[src/rtl/ram_loader_pkg.sv]
// Shared definitions for the RAM program loader: sequencer state encoding and byte width.
package ram_loader_pkg;

  localparam int unsigned BYTE_WIDTH = 8;

  typedef enum logic [2:0] {
    ST_IDLE   = 3'd0,
    ST_RECV   = 3'd1,
    ST_WRITE  = 3'd2,
    ST_CHECK  = 3'd3,
    ST_FINISH = 3'd4
  } loader_state_t;

endpackage

[src/rtl/ram_loader_word_assembler.sv]
// Big-endian byte-to-word assembler for ram_loader; with LOADER_CHECKSUM_EN it also
// keeps the running 8-bit sum of assembled bytes.
module loader_word_assembler
  import ram_loader_pkg::*;
#(
  parameter int unsigned BYTES_PER_WORD = 2
) (
  input  logic                                 clk,
  input  logic                                 rst_n,
  input  logic                                 i_clear,
  input  logic                                 i_accept,
  input  logic [BYTE_WIDTH-1:0]                i_byte,
  output logic [BYTES_PER_WORD*BYTE_WIDTH-1:0] o_word,
  output logic                                 o_word_valid
`ifdef LOADER_CHECKSUM_EN
  ,
  output logic [BYTE_WIDTH-1:0]                o_sum
`endif
);

  localparam int unsigned WORD_WIDTH = BYTES_PER_WORD * BYTE_WIDTH;
  localparam int unsigned CNT_W      = (BYTES_PER_WORD > 1) ? $clog2(BYTES_PER_WORD) : 1;

  logic [CNT_W-1:0]      cnt_q;
  logic [WORD_WIDTH-1:0] word_q;
  logic                  last_byte;

  assign last_byte    = (cnt_q == CNT_W'(BYTES_PER_WORD - 1));
  assign o_word_valid = i_accept && last_byte;
  assign o_word       = word_q;

  always_ff @(posedge clk or negedge rst_n) begin
    if (!rst_n) begin
      cnt_q  <= '0;
      word_q <= '0;
    end else if (i_clear) begin
      cnt_q <= '0;
    end else if (i_accept) begin
      // Shift-left insert keeps the first byte in the MSB position.
      word_q <= (word_q << BYTE_WIDTH) | WORD_WIDTH'(i_byte);
      cnt_q  <= last_byte ? '0 : cnt_q + CNT_W'(1);
    end
  end

`ifdef LOADER_CHECKSUM_EN
  always_ff @(posedge clk or negedge rst_n) begin
    if (!rst_n) begin
      o_sum <= '0;
    end else if (i_clear) begin
      o_sum <= '0;
    end else if (i_accept) begin
      o_sum <= o_sum + i_byte;
    end
  end
`endif

endmodule

[src/rtl/ram_loader.sv]
// Program loader and RAM write-port arbiter: holds the CPU, streams bytes into RAM from
// address 0, then releases the CPU. Optional LOADER_CHECKSUM_EN adds a trailing check byte.
module ram_loader
  import ram_loader_pkg::*;
#(
  parameter int unsigned ADDRESS_WIDTH = 16,
  parameter int unsigned RAM_WIDTH     = 16
) (
  input  logic                     clk,
  input  logic                     rst_n,
  input  logic                     i_clk_en,
  input  logic                     i_start,
  input  logic [ADDRESS_WIDTH:0]   i_length,
  input  logic                     i_byte_valid,
  input  logic [7:0]               i_byte_data,
  output logic                     o_byte_ready,
  input  logic [ADDRESS_WIDTH-1:0] i_cpu_address,
  input  logic                     i_cpu_we,
  input  logic [RAM_WIDTH-1:0]     i_cpu_data,
  output logic [ADDRESS_WIDTH-1:0] o_ram_address,
  output logic                     o_ram_we,
  output logic [RAM_WIDTH-1:0]     o_ram_data,
  output logic                     o_cpu_hold,
  output logic                     o_busy,
  output logic                     o_done,
  output logic                     o_error
);

  localparam int unsigned BYTES_PER_WORD = RAM_WIDTH / BYTE_WIDTH;

`ifdef LOADER_CHECKSUM_EN
  localparam loader_state_t AFTER_LAST = ST_CHECK;
  logic [BYTE_WIDTH-1:0] byte_sum;
  logic                  error_q;
`else
  localparam loader_state_t AFTER_LAST = ST_FINISH;
`endif

  loader_state_t          state_q, state_d;
  logic [ADDRESS_WIDTH-1:0] addr_q;
  logic [ADDRESS_WIDTH:0]   remaining_q;
  logic                     hold_q;
  logic                     zero_done_q;
  logic                     start_ok, load_start, byte_accept, commit, last_word;
  logic [RAM_WIDTH-1:0]     word;
  logic                     word_valid;

  assign start_ok     = (state_q == ST_IDLE) && i_start;
  assign load_start   = start_ok && (i_length != '0);
  assign o_byte_ready = (state_q == ST_RECV) || (state_q == ST_CHECK);
  assign byte_accept  = i_byte_valid && o_byte_ready;
  assign commit       = (state_q == ST_WRITE) && i_clk_en;
  assign last_word    = (remaining_q == (ADDRESS_WIDTH + 1)'(1));
  assign o_cpu_hold   = hold_q;
  assign o_busy       = (state_q != ST_IDLE);
  assign o_done       = (state_q == ST_FINISH) || zero_done_q;

  loader_word_assembler #(
    .BYTES_PER_WORD(BYTES_PER_WORD)
  ) u_assembler (
    .clk         (clk),
    .rst_n       (rst_n),
    .i_clear     (start_ok),
    .i_accept    (byte_accept && (state_q == ST_RECV)),
    .i_byte      (i_byte_data),
    .o_word      (word),
    .o_word_valid(word_valid)
`ifdef LOADER_CHECKSUM_EN
    ,
    .o_sum       (byte_sum)
`endif
  );

  always_ff @(posedge clk or negedge rst_n) begin
    if (!rst_n) state_q <= ST_IDLE;
    else        state_q <= state_d;
  end

  always_comb begin
    state_d       = state_q;
    o_ram_address = i_cpu_address;
    o_ram_we      = i_cpu_we;
    o_ram_data    = i_cpu_data;
    case (state_q)
      ST_IDLE:   if (load_start) state_d = ST_RECV;
      ST_RECV:   if (word_valid) state_d = ST_WRITE;
      ST_WRITE:  if (i_clk_en) state_d = last_word ? AFTER_LAST : ST_RECV;
      ST_CHECK:  if (byte_accept) state_d = ST_FINISH;
      ST_FINISH: state_d = ST_IDLE;
      default:   state_d = ST_IDLE;
    endcase
    if (state_q != ST_IDLE) begin
      o_ram_address = addr_q;
      o_ram_we      = (state_q == ST_WRITE);
      o_ram_data    = word;
    end
  end

  always_ff @(posedge clk or negedge rst_n) begin
    if (!rst_n) begin
      addr_q      <= '0;
      remaining_q <= '0;
      hold_q      <= 1'b1;
      zero_done_q <= 1'b0;
    end else begin
      zero_done_q <= start_ok && (i_length == '0);
      if (start_ok) begin
        addr_q      <= '0;
        remaining_q <= i_length;
        hold_q      <= load_start;
      end else if (commit) begin
        addr_q      <= addr_q + ADDRESS_WIDTH'(1);
        remaining_q <= remaining_q - (ADDRESS_WIDTH + 1)'(1);
      end else if (state_q == ST_FINISH) begin
        // A failed checksum keeps the CPU parked on the suspect image.
        hold_q <= o_error;
      end
    end
  end

`ifdef LOADER_CHECKSUM_EN
  always_ff @(posedge clk or negedge rst_n) begin
    if (!rst_n) begin
      error_q <= 1'b0;
    end else if (start_ok) begin
      error_q <= 1'b0;
    end else if ((state_q == ST_CHECK) && byte_accept &&
                 (i_byte_data != BYTE_WIDTH'(8'h00 - byte_sum))) begin
      error_q <= 1'b1;
    end
  end
  assign o_error = error_q;
`else
  assign o_error = 1'b0;
`endif

endmodule
[config.mk]
export PLATFORM = asap7
export DESIGN_NAME = ram_loader
export DESIGN_NICKNAME = d
export VERILOG_FILES = /design/src/rtl/ram_loader_pkg.sv /design/src/rtl/ram_loader_word_assembler.sv /design/src/rtl/ram_loader.sv
export SDC_FILE = /design/constraint.sdc
export NUM_CORES = 1
export LEC_CHECK = 0
export BUFFER_PORTS_ARGS = -buffer_cell BUFx2_ASAP7_75t_R
export CAP_MARGIN = 5
export CORE_AREA = 1.2 1.2 11.5 11.7
export CORNER = BC
export CTS_CLUSTER_DIAMETER = 20
export DETAILED_ROUTE_END_ITERATION = 8
export DIE_AREA = 0 0 12.7 12.9
export PLACE_DENSITY_LB_ADDON = 0.1
export SLEW_MARGIN = 20
export SYNTH_ARGS = -nofsm -noshare
export SYNTH_HDL_FRONTEND = slang
export SYNTH_HIERARCHICAL = 1
export SYNTH_MINIMUM_KEEP_SIZE = 0
export SYNTH_SLANG_ARGS = --single-unit
[constraint.sdc]
# times in ps, capacitances in fF
create_clock -name clk -period 240 [get_ports clk]
set_input_delay 12 -clock clk [delete_from_list [all_inputs] [get_ports clk]]
set_output_delay 12 -clock clk [all_outputs]
set_load 5 [all_outputs]
# Word level (Yosys, flattened, before mapping)
# Index checks and enable logic that the tools add are counted.
# W data, S select, Z words.
# word_totals
register_bits,55
latch_bits,0
ramBits,0
rom_bits,0
inputBits,63
out_inout_bits,38
elab_cells,60
n_memories,0
# op_classes
addsub,3
n_mul,0
n_div,0
order_cmp,0
eq_ne,10
shift,0
mux,19
bitwise,2
reduce_logical,19
# ops
operator,n
$mux W16,4
$mux W17,2
$eq A17 B1 Y1 const B,1
$logic_not A17 Y1,1
$reduce_bool A17 Y1,1
$sub A17 B1 Y17 const B,1
$add A16 B1 Y16 const B,1
$or A16 B8 Y16,1
$mux W3,5
$pmux W3 S4,1
$ne A2 B2 Y1 const B,4
$logic_and A1 B1 Y1,7
$mux W1,7
$eq A3 B2 Y1 const B,2
$reduce_bool A2 Y1,3
$reduce_and A2 Y1,2
$reduce_and A4 Y1,1
$eq A3 B1 Y1 const B,1
$eq A3 B3 Y1 const B,1
$logic_not A3 Y1,1
$reduce_bool A3 Y1,1
$logic_or A1 B1 Y1,2
$ne A2 B1 Y1 const B,1
$add A1 B1 Y1 const B,1
$not A1 Y1,1

# Logic depth before layout (Yosys ltp)
# Gate-level depths: netlist (run 1).
# logic_depth
word_depth,7
mapped_depth,12
depth_no_buf,9

# Cells and area by module
# The synthesis (run 1) kept the hierarchy.
# by_module_without_submodules
module,n_inst,cells_per_inst,area_per_inst_um2
ram_loader,1,303,39.745
loader_word_assembler,1,76,11.227

# Worst setup path before layout (run 1)
# No wires, ideal clock.
# synth_timing
path_kind,reg2reg
startpoint,reg state_q[0]
endpoint,reg state_q[0]
setup_time_ps,14.7
arrival_ps,238.2
required_ps,225.3
slack_ps,-12.9
stages_incl_launch_ff,13
path_buffers,3
synth_period_minus_slack_ps,252.9
cell_sequence,DFFASRHQNx1 -> BUFx2 -> INVx1 -> AND2x2 -> AND3x1 -> BUFx6f -> BUFx4f -> AND2x2 -> INVx1 -> AND3x1 -> OA21x2 -> OA21x2 -> AO211x2
# synth_between
elab_chain_len,7
word_cells_on_any_way,16
# synth_rtl
item,line_no,source
from (decl),ram_loader.sv:39,"loader_state_t state_q, state_d;"
from (signal assigned),ram_loader.sv:76,else state_q <= state_d;
$eq A3 B1 Y1 or $eq A3 B2 Y1 (tied branches),ram_loader.sv:50,assign o_byte_ready = (state_q == ST_RECV) || (state_q == ST_CHECK);
$logic_or A1 B1 Y1 *,ram_loader.sv:50,
via o_byte_ready,ram_loader.sv:16,"output logic o_byte_ready,"
$logic_and A1 B1 Y1 *,ram_loader.sv:51,assign byte_accept = i_byte_valid && o_byte_ready;
$logic_and A1 B1 Y1 *,ram_loader.sv:64,".i_accept (byte_accept && (state_q == ST_RECV)),"
$logic_and A1 B1 Y1 *,ram_loader_word_assembler.sv:29,assign o_word_valid = i_accept && last_byte;
via word_valid,ram_loader.sv:46,logic word_valid;
$ne A2 B1 Y1 (no line) *,n/a,
$reduce_and A4 Y1 (no line) *,n/a,
# The timed path passes the listed nets; every way through them passes the cells marked *.
# A chain may end at the register's enable or synchronous reset.

# Worst setup path after layout (run 1)
# layout_timing
startpoint,reg state_q[0]
endpoint,out o_ram_address[14]
# layout_between
elab_chain_len,2
# layout_rtl
item,line_no,source
$reduce_bool A3 Y1,ram_loader.sv:92,if (state_q != ST_IDLE) begin
$mux W16,ram_loader.sv:92,
to (decl),ram_loader.sv:20,"output logic [ADDRESS_WIDTH-1:0] o_ram_address,"
# No other way between the ends.

==> PnR_summary.wiki, run 1 <==
{| class="wikitable"
! Metric !! Value
|-
| CP startpoint kind || register
|-
| Per-cell routed wire length || 1.741 um
|-
| Maximum level of the CTS H-tree || 2
|-
| Cell depth of the worst flop-to-flop path || 5
|-
| Placeable core area || between 100 and 150 um^2
|-
| Number of cells traversed by the worst hold path || 4
|-
| Dominant cells by area after synthesis || DFFASRHQNx1_ASAP7_75t_R, AO21x1_ASAP7_75t_R, AND2x2_ASAP7_75t_R
|-
| Arr. time, crit path || between 200 and 250 ps
|-
| Yosys reg bits || 55
|-
| TritonCTS clock tree || done
|-
| Primary flip-flop cell chosen by synthesis mapping || DFFASRHQNx1_ASAP7_75t_R
|-
| Data required time of the worst path || 228 ps
|-
| Fraction of layout cells with a size suffix above 1 || 0.4467
|-
| Count of unique library cells instantiated by Yosys || 38
|-
| Detailed Routing Iterations Pass 1 || 4
|-
| Hold path startpoint || i_length[10]
|-
| Power density normalized to cell area || 31680 nW/um^2
|-
| M2 layer wirelength in the final routing || 456 um
|-
| Library cell contributing the largest single delay on the critical path || DFFASRHQNx1_ASAP7_75t_R
|-
| Starting density of the core || 0.4868
|-
| Slew at the pin closest to its max-slew limit || roughly 78 ps
|-
| Clock transition at the registers of the reported paths || about 35 ps
|-
| Number of warning messages in the yosys log || 33
|-
| Fin Hold WS || ~2.8 ps
|-
| Final period demand of the worst path || between 200 and 250 ps
|-
| Longest individual stage delay on the worst path || just under 50 ps
|-
| Hold Vio Cnt, Final || 0
|-
| Sum of negative setup slack || 0 ps
|-
| Max-capacitance violation count || 0
|-
| Max Clock Skew || 4.527 ps
|-
| Leakage || 33.69 nW
|-
| Die outline width || approximately 13 um
|-
| Number of nets in the layout || about 650
|-
| Avg Vias per Cell || around 6.5
|-
| CTS buffer count || 5
|-
| Via count of the first global-routing pass || between 3000 and 4000
|-
| Largest delay contributor family on the critical path || simple AND/OR/NAND/NOR gates
|-
| Status || completed
|-
| Most frequently used cell type in the post-synthesis netlist || AO21x1_ASAP7_75t_R
|-
| Endpoint, Worst Hold || remaining_q[10]$_DFFE_PN0P_
|-
| Row Count || 38
|-
| Netlist area before placement || just over 50 um^2
|-
| Type of element capturing the critical path || output port
|-
| Die area || around 160 um^2
|-
| Worst-case headroom to the max-slew limit || 0.7574
|-
| Top post-synthesis cells by count || AO21x1_ASAP7_75t_R, DFFASRHQNx1_ASAP7_75t_R, INVx1_ASAP7_75t_R, AND2x2_ASAP7_75t_R, AND3x1_ASAP7_75t_R
|-
| Post-route antenna net violation count || 0
|-
| Pin count of the biggest net entering global routing || 35
|-
| RSZ-0062 raised after global routing || false
|-
| Post-synthesis async set-or-reset flop share || 1.000
|-
| Number of sinks driven by the clock tree || 55
|-
| Number of buffers and inverters on the critical path || 2
|-
| Routability congestion estimate from global placement || around 0.54
|-
| Area overhead of the layout relative to synthesis || 32.15%
|-
| DRC violations left || 0
|-
| I/O Buffers || a little under 100
|-
| Die height || between 10 and 15 um
|-
| Proportion of netlist area held by the largest area contributor || 0.4090
|-
| Reg2Reg Capture Point || addr_q[9]$_DFFE_PN0P_
|-
| Critical path cell sequence || AND3x2, BUFx4f, AND2x2, AO21x1, BUFx2
|-
| # diodes || 0
|-
| Total global routing track utilization || 0.08520
|-
| Routed wire length || 1.161 mm
|-
| Max Buffers Root-to-Sink || 2
|-
| Post-Synthesis Cells || 379
|-
| Final global-route overflow total || 0
|-
| Iter 0 DRT Violations || about 100
|-
| Area leader, netlist || DFFASRHQNx1_ASAP7_75t_R
|-
| Worst IR Drop VDD || about 16 mV
|-
| Worst min path class || input pin to register
|-
| Wire length of the first global-routing pass || between 1.5 and 2 mm
|-
| Critical register-to-register path startpoint || addr_q[2]$_DFFE_PN0P_
|-
| Clock insertion delay at the later pin of the skew report || roughly 44 ps
|-
| Worst setup path class || register to output port
|-
| Worst setup slack for register-to-register paths || around 19 ps
|-
| Max FO, Critical Path || 34
|-
| Top-level I/O count || around 100
|-
| Routed length on M4 || 114 um
|-
| Fraction of the yosys area taken by sequential cells || 0.4090
|-
| Achievable clock frequency || 4442 MHz
|-
| Vias || between 4000 and 5000
|-
| Final critical-path share of the clock period || 0.9380
|-
| Routed length on M3 || 543 um
|-
| Number of setup violations in the final report || 0
|-
| Post-synthesis area per instance || ~0.13 um^2
|-
| Count of final max-slew check failures || 0
|-
| HPWL reported at the end of detailed placement || around 870 um
|-
| CTS root buf || BUFx2_ASAP7_75t_R
|}
## worst min-delay path: cells and delay by family
family                 cells  cell delay (ps)
buffers and inverters      3               36
AOI/OAI and AO/OA          1               14
## stage by stage
stage                     instances  instance area [um^2]  total power [W]  setup slack [ps]    util
after global placement          597                 61.91         0.001911             21.45  0.5912
after CTS                       662                 66.95         0.002139             6.230  0.6394
after global routing            667                 67.36         0.002210             6.871  0.6433
after detailed placement        597                 61.91         0.001923             16.64  0.5912
after floorplan                 432                 53.38         0.001670             2.758       -
final                           667                 67.36         0.002134             14.88  0.6433
## layer usage
metal  GRT usage  vias to the layer above  part of all wire
M1             -                     1679                 -
M7             0                        -                 0
M5       0.02381                        0             0.040
M4       0.02395                       52             0.098
M6             0                        0                 0
M3        0.1633                      285              0.47
M2        0.2070                     2300              0.39
## power by group
| part | switching, W | total (W) | internal, W | leakage (nW) |
|---|---|---|---|---|
| Clock | 0.000109 | 0.000187 | 0.0000784 | 0.647 |
| Combinational | 0.000761 | 0.00138 | 0.000621 | 26.9 |
| Sequential | 0.0000867 | 0.000565 | 0.000478 | 6.13 |
| Total | 0.000957 | 0.00213 | 0.00118 | 33.7 |
## final cells by class
cell class	instances	area (um^2)
Multi-Input combinational cell	259	26.26
Tap cell	76	2.216
Fill cell	611	37.35
Tie cell	56	2.449
Clock inverter	1	0.07290
Inverter	40	1.823
Sequential cell	55	20.85
Clock buffer	7	0.7727
Timing Repair Buffer	173	12.92
## logic make-up (layout without fill, tap and decap cells)
logic type | Yosys count | after routing | synth area share
other | 3 | 56 | 0.002574
xor gates and xnor gates | 10 | 10 | 0.03146
AOI/OAI and AO/OA | 113 | 113 | 0.2331
and+or+nand+nor | 136 | 136 | 0.2494
DFF | 55 | 55 | 0.4090
buffers and inverters | 62 | 221 | 0.07437
## repair_timing
action / in CTS / in global routing
setup buffers: 3 / 0
setup endpoints to repair: 29 / 13
gates resized for setup: 0 / 2
hold endpoints to repair: 61 / 5
hold buffers: 54 / 5
pin swaps: 0 / 0
## state kept, by name, summed over array words and instances (netlist names)
| signal | flops |
|---|---|
| u_assembler/o_word | 16 |
| remaining_q | 17 |
| u_assembler/cnt_q | 1 |
| zero_done_q | 1 |
| state_q | 3 |
| o_cpu_hold | 1 |
| addr_q | 16 |
## layout by cell type (no fill, tap or decap), types with 2 or more instances in the layout
master                   instances
AND3x1_ASAP7_75t_R              31
OR4x1_ASAP7_75t_R                9
DFFASRHQNx1_ASAP7_75t_R         55
BUFx2_ASAP7_75t_R              163
AND4x1_ASAP7_75t_R               5
INVx3_ASAP7_75t_R                2
AO21x2_ASAP7_75t_R               2
AO21x1_ASAP7_75t_R              56
INVx2_ASAP7_75t_R                3
NOR2x1_ASAP7_75t_R              16
AND5x1_ASAP7_75t_R               6
AO221x1_ASAP7_75t_R              5
BUFx3_ASAP7_75t_R               13
NOR3x1_ASAP7_75t_R               4
OA211x2_ASAP7_75t_R              4
AOI211x1_ASAP7_75t_R             3
AOI21x1_ASAP7_75t_R              7
XNOR2x2_ASAP7_75t_R              5
AO32x1_ASAP7_75t_R               5
OA21x2_ASAP7_75t_R              19
AND2x2_ASAP7_75t_R              33
OR3x1_ASAP7_75t_R               11
INVx1_ASAP7_75t_R               36
NAND2x1_ASAP7_75t_R             13
OAI21x1_ASAP7_75t_R              8
OR2x2_ASAP7_75t_R                3
TIEHIx1_ASAP7_75t_R             55
XOR2x2_ASAP7_75t_R               5
AO211x2_ASAP7_75t_R              2
## worst max-delay path by stage
| stage | start | endpoint | slack, ps | cells after the start |
|---|---|---|---|---|
| 2_1_floorplan | state_q[0]$_DFFE_PN0P_ | state_q[0]$_DFFE_PN0P_ | 3 | 12 |
| 3_3_place_gp | state_q[2]$_DFFE_PN0P_ | addr_q[9]$_DFFE_PN0P_ | 21 | 5 |
| 3_5_place_dp | state_q[2]$_DFFE_PN0P_ | addr_q[9]$_DFFE_PN0P_ | 17 | 5 |
| 4_1_cts | state_q[0]$_DFFE_PN0P_ | o_ram_address[2] | 6 | 5 |
| 5_1_grt | state_q[0]$_DFFE_PN0P_ | o_ram_address[13] | 7 | 5 |
| 6_report | state_q[0]$_DFFE_PN0P_ | o_ram_address[14] | 15 | 5 |
Note: power is estimated with default switching activity, not from simulation.
==> run 2: changes to the inputs <==
--- a/config.mk
+++ b/config.mk
@@ -5,13 +5,14 @@
 export SDC_FILE = /design/constraint.sdc
 export NUM_CORES = 1
 export LEC_CHECK = 0
+export ABC_AREA = 1
 export BUFFER_PORTS_ARGS = -buffer_cell BUFx2_ASAP7_75t_R
 export CAP_MARGIN = 5
-export CORE_AREA = 1.2 1.2 11.5 11.7
+export CORE_AREA = 1.2 1.2 12.6 12.8
 export CORNER = BC
 export CTS_CLUSTER_DIAMETER = 20
 export DETAILED_ROUTE_END_ITERATION = 8
-export DIE_AREA = 0 0 12.7 12.9
+export DIE_AREA = 0 0 13.8 14
 export PLACE_DENSITY_LB_ADDON = 0.1
 export SLEW_MARGIN = 20
 export SYNTH_ARGS = -nofsm -noshare
==> run 2 against run 1 <==
Net effect: non-clock buffer count shrank 4; sequential cell count unchanged; worst setup slack lost 10 ps; critical endpoint is now o_ram_data[15]; largest cell class unchanged; largest power group unchanged.
==> PnR_summary.wiki, run 2 <==
{| class="wikitable"
! Metric !! Value
|-
| Power density normalized to cell area || 31370 nW/um^2 (was 31680 nW/um^2)
|-
| Status || completed (unchanged)
|-
| Data required time of the worst path || 228 ps (about the same)
|-
| Sum of negative setup slack || 0 ps (unchanged)
|-
| Final global-route overflow total || 0 (unchanged)
|-
| Die height || 14 um (was 12.90 um)
|-
| Per-cell routed wire length || 1.707 um (was 1.741 um)
|-
| Largest delay contributor family on the critical path || simple AND/OR/NAND/NOR gates (unchanged)
|-
| Top post-synthesis cells by count || NOR2x1_ASAP7_75t_R, INVx1_ASAP7_75t_R, NAND2x1_ASAP7_75t_R, DFFASRHQNx1_ASAP7_75t_R, OAI21x1_ASAP7_75t_R (was AO21x1_ASAP7_75t_R, DFFASRHQNx1_ASAP7_75t_R, INVx1_ASAP7_75t_R, AND2x2_ASAP7_75t_R, AND3x1_ASAP7_75t_R)
|-
| Number of buffers and inverters on the critical path || 2 (unchanged)
|-
| Area used by sequential logic in the layout || 20.85 um^2 (unchanged)
|-
| Wire length of the first global-routing pass || 2.139 mm (was 1.859 mm)
|-
| Vias || 4755 (was 4316)
|-
| Via count of the first global-routing pass || 4653 (was 3979)
|-
| Number of warning messages in the yosys log || 33 (unchanged)
|-
| Worst-case headroom to the max-slew limit || 0.7746 (was 0.7574)
|-
| Count of final max-slew check failures || 0 (unchanged)
|-
| Slew at the pin closest to its max-slew limit || 72.13 ps (was 77.62 ps)
|-
| Number of nets in the layout || 756 (was 653)
|-
| Die outline width || 13.80 um (was 12.70 um)
|-
| Commonest non-fill, non-tap cells in the layout || BUFx2_ASAP7_75t_R, NOR2x1_ASAP7_75t_R, INVx1_ASAP7_75t_R (was BUFx2_ASAP7_75t_R, AO21x1_ASAP7_75t_R, DFFASRHQNx1_ASAP7_75t_R, TIEHIx1_ASAP7_75t_R, INVx1_ASAP7_75t_R)
|-
| Yosys reg bits || 55 (unchanged)
|-
| Worst min path class || input pin to register (unchanged)
|-
| Max Buffers Root-to-Sink || 2 (unchanged)
|-
| Post-place setup slack || 24.13 ps (was 16.64 ps)
|-
| DRC violations left || 0 (unchanged)
|-
| Die area || 193.2 um^2 (was 163.8 um^2)
|-
| Post-synthesis area per instance || 0.1304 um^2 (was 0.1345 um^2)
|-
| Longest individual stage delay on the worst path || 52 ps (was 49 ps)
|-
| Final setup slack of the worst path || 4.449 ps (was 14.88 ps)
|-
| Post-route antenna net violation count || 0 (unchanged)
|-
| Final critical-path share of the clock period || 0.9815 (was 0.9380)
|-
| # diodes || 0 (unchanged)
|-
| Clock insertion delay at the later pin of the skew report || 45 ps (was 44 ps)
|-
| Count of fill cells added during filler insertion || 721 (was 611)
|-
| Area overhead of the layout relative to synthesis || 25.75% (was 32.15%)
|-
| Iter 0 DRT Violations || 105 (was 98)
|-
| Achievable clock frequency || 4245 MHz (was 4442 MHz)
|-
| Maximum level of the CTS H-tree || 2 (unchanged)
|-
| TritonCTS clock tree || done (unchanged)
|-
| I/O Buffers || 99 (unchanged)
|-
| Critical path cell sequence || NAND2x2, NOR2x2, BUFx16f, AND2x4, AO21x1, BUFx2 (was AND3x2, BUFx4f, AND2x2, AO21x1, BUFx2)
|-
| Library cell contributing the largest single delay on the critical path || DFFASRHQNx1_ASAP7_75t_R (unchanged)
|-
| Avg Vias per Cell || 6.112 (was 6.471)
|-
| Most common cell after layout, fill and taps aside || BUFx2_ASAP7_75t_R (unchanged)
|-
| Primary flip-flop cell chosen by synthesis mapping || DFFASRHQNx1_ASAP7_75t_R (unchanged)
|-
| Starting density of the core || 0.4949 (was 0.4868)
|-
| Register bank with the most flops || remaining_q (unchanged)
|-
| Number of sinks driven by the clock tree || 55 (unchanged)
|-
| Worst setup path class || register to output port (unchanged)
|-
| Area leader, netlist || DFFASRHQNx1_ASAP7_75t_R (unchanged)
|-
| Detailed Routing Iterations Pass 1 || 2 (was 4)
|-
| CTS buffer count || 5 (unchanged)
|-
| Arr. time, crit path || 224 ps (was 213 ps)
|-
| CP startpoint kind || register (unchanged)
|-
| Pin count of the biggest net entering global routing || 49 (was 35)
|-
| Placeable core area || 128.6 um^2 (was 104.7 um^2)
|-
| Total global routing track utilization || 0.08379 (was 0.08520)
|-
| Netlist area before placement || 63.64 um^2 (was 50.97 um^2)
|-
| RSZ-0062 raised after global routing || true (was false)
|-
| Max Clock Skew || 3.571 ps (was 4.527 ps)
|-
| Worst IR Drop VDD || 8.676 mV (was 15.76 mV)
|-
| Final period demand of the worst path || 235.6 ps (was 225.1 ps)
|-
| Number of setup violations in the final report || 0 (unchanged)
|-
| CTS root buf || BUFx4_ASAP7_75t_R (was BUFx2_ASAP7_75t_R)
|-
| Most frequently used cell type in the post-synthesis netlist || NOR2x1_ASAP7_75t_R (was AO21x1_ASAP7_75t_R)
|-
| Count of unique library cells instantiated by Yosys || 36 (was 38)
|-
| Area of the multi-input gates || 37.00 um^2 (was 26.26 um^2)
|-
| Leakage || 41.67 nW (was 33.69 nW)
|-
| Routability congestion estimate from global placement || 0.5212 (was 0.5394)
|-
| Flip-flop count of the largest register after layout || 17 (unchanged)
|-
| Dominant cells by area after synthesis || DFFASRHQNx1_ASAP7_75t_R, NOR2x1_ASAP7_75t_R, OAI21x1_ASAP7_75t_R (was DFFASRHQNx1_ASAP7_75t_R, AO21x1_ASAP7_75t_R, AND2x2_ASAP7_75t_R)
|-
| Row Count || 42 (was 38)
|-
| Post-synthesis async set-or-reset flop share || 1.000 (unchanged)
|-
| Proportion of netlist area held by the largest area contributor || 0.3276 (was 0.4090)
|-
| Final Util || 0.6223 (was 0.6433)
|-
| Fraction of layout cells with a size suffix above 1 || 0.3732 (was 0.4467)
|-
| Type of element capturing the critical path || output port (unchanged)
|-
| Hold Vio Cnt, Final || 0 (unchanged)
|-
| HPWL reported at the end of detailed placement || 1.007 mm (was 869.8 um)
|-
| Routed wire length || 1.328 mm (was 1.161 mm)
|-
| Max-capacitance violation count || 0 (unchanged)
|-
| Post-Synthesis Cells || 488 (was 379)
|-
| Fraction of the yosys area taken by sequential cells || 0.3276 (was 0.4090)
|-
| Top-level I/O count || 101 (unchanged)
|-
| Max FO, Critical Path || 24 (was 34)
|-
| Clock transition at the registers of the reported paths || 23 ps (was 35 ps)
|}
## run 2: cell count changes in the layout (fill, tap and decap cells not counted), moves of 8 or more
| cell | before | now |
|---|---|---|
| AND3x1_ASAP7_75t_R | 31 | 11 |
| OAI21x1_ASAP7_75t_R | 8 | 43 |
| BUFx2_ASAP7_75t_R | 163 | 146 |
| AO21x1_ASAP7_75t_R | 56 | 40 |
| OA21x2_ASAP7_75t_R | 19 | 11 |
| NAND2x1_ASAP7_75t_R | 13 | 55 |
| NAND3x1_ASAP7_75t_R | 0 | 21 |
| INVx1_ASAP7_75t_R | 36 | 57 |
| OR3x1_ASAP7_75t_R | 11 | 0 |
| NAND2x2_ASAP7_75t_R | 1 | 17 |
| AND2x2_ASAP7_75t_R | 33 | 17 |
| NOR2x1_ASAP7_75t_R | 16 | 60 |
## run 2: repair_timing
item,in CTS,in global routing
setup buffers,3,3
endpoints found under the hold margin,44,0
endpoints found under the setup margin,33,26
hold buffers,47,0
gates cloned,0,1
pin swaps,5,2
resized for setup,6,9
## run 2: area by class of cell
class | count | share of cell area
Timing Repair Buffer | 169 | 0.1649
Inverter | 65 | 0.04026
Sequential cell | 55 | 0.2605
Clock buffer | 7 | 0.009473
Multi-Input combinational cell | 341 | 0.4624
Tap cell | 84 | 0.03061
Tie cell | 56 | 0.03061
Clock inverter | 1 | 0.001275
## run 2: path summary, 6_finish.rpt
check                                           startpoint                           to  slack (ps)  cells past startpoint
worst max register to register      state_q[0]$_DFFE_PN0P_  remaining_q[10]$_DFFE_PN0P_           9                     10
max in group asynchronous                            rst_n       o_cpu_hold$_DFFE_PN1P_         190                      4
worst min-delay path                           i_length[0]   remaining_q[0]$_DFFE_PN0P_           2                      4
worst max-delay path                state_q[0]$_DFFE_PN0P_               o_ram_data[15]           4                      6
worst min register to register  remaining_q[8]$_DFFE_PN0P_   remaining_q[8]$_DFFE_PN0P_          43                      1
min in group asynchronous                            rst_n       addr_q[12]$_DFFE_PN0P_           5                      4
## run 2: metal layers
layer	global-route usage	part of all wire	wire length (um)	vias to the layer above
M7	0	0	0	-
M5	0.02727	0.041	54	0
M4	0.02247	0.072	95	53
M3	0.1725	0.49	646	205
M1	-	-	-	1910
M6	0	0	0	0
M2	0.1865	0.40	530	2587
## run 2: per-stage QoR
stage | total power (W) | hold slack, ps | std cells | instance area, um^2
finish | 0.002510 | 2.370 | 778 | 80.03
global route | 0.002606 | 1.213 | 778 | 80.03
CTS | 0.002463 | 0.6549 | 774 | 79.18
detailed placement | 0.002223 | 22.54 | 716 | 74.29
global placement | 0.002210 | 22.51 | 716 | 74.29
floorplan | 0.001995 | -13.79 | 541 | 66.02
## run 2: worst reg2reg max path: stages (launching register included)
cell and delay [ps]:
DFFASRHQNx1_ASAP7_75t_R 52, NAND2x2_ASAP7_75t_R 17, NOR2x2_ASAP7_75t_R 17, BUFx3_ASAP7_75t_R 18, BUFx3_ASAP7_75t_R 16, NAND2x2_ASAP7_75t_R 19
BUFx6f_ASAP7_75t_R 27, NAND2x1_ASAP7_75t_R 20, NAND2x2_ASAP7_75t_R 15, NAND2x1_ASAP7_75t_R 10, NAND2x1_ASAP7_75t_R 10
## run 2: cell families (layout without fill, tap and decap cells)
group	Yosys count	count (layout)	synth area share
AND/OR/NAND/NOR	220	220	0.3649
AO/OA/AOI/OAI	119	119	0.2021
buffers and inverters	89	242	0.09828
flip-flops	55	55	0.3276
other	3	56	0.002062
XOR/XNOR	2	2	0.005040
## run 2: where the power goes
| group | internal [W] | switching, W |
|---|---|---|
| combinational | 0.000675 | 0.00107 |
| clock | 0.0000781 | 0.000114 |
| sequential | 0.000466 | 0.000102 |
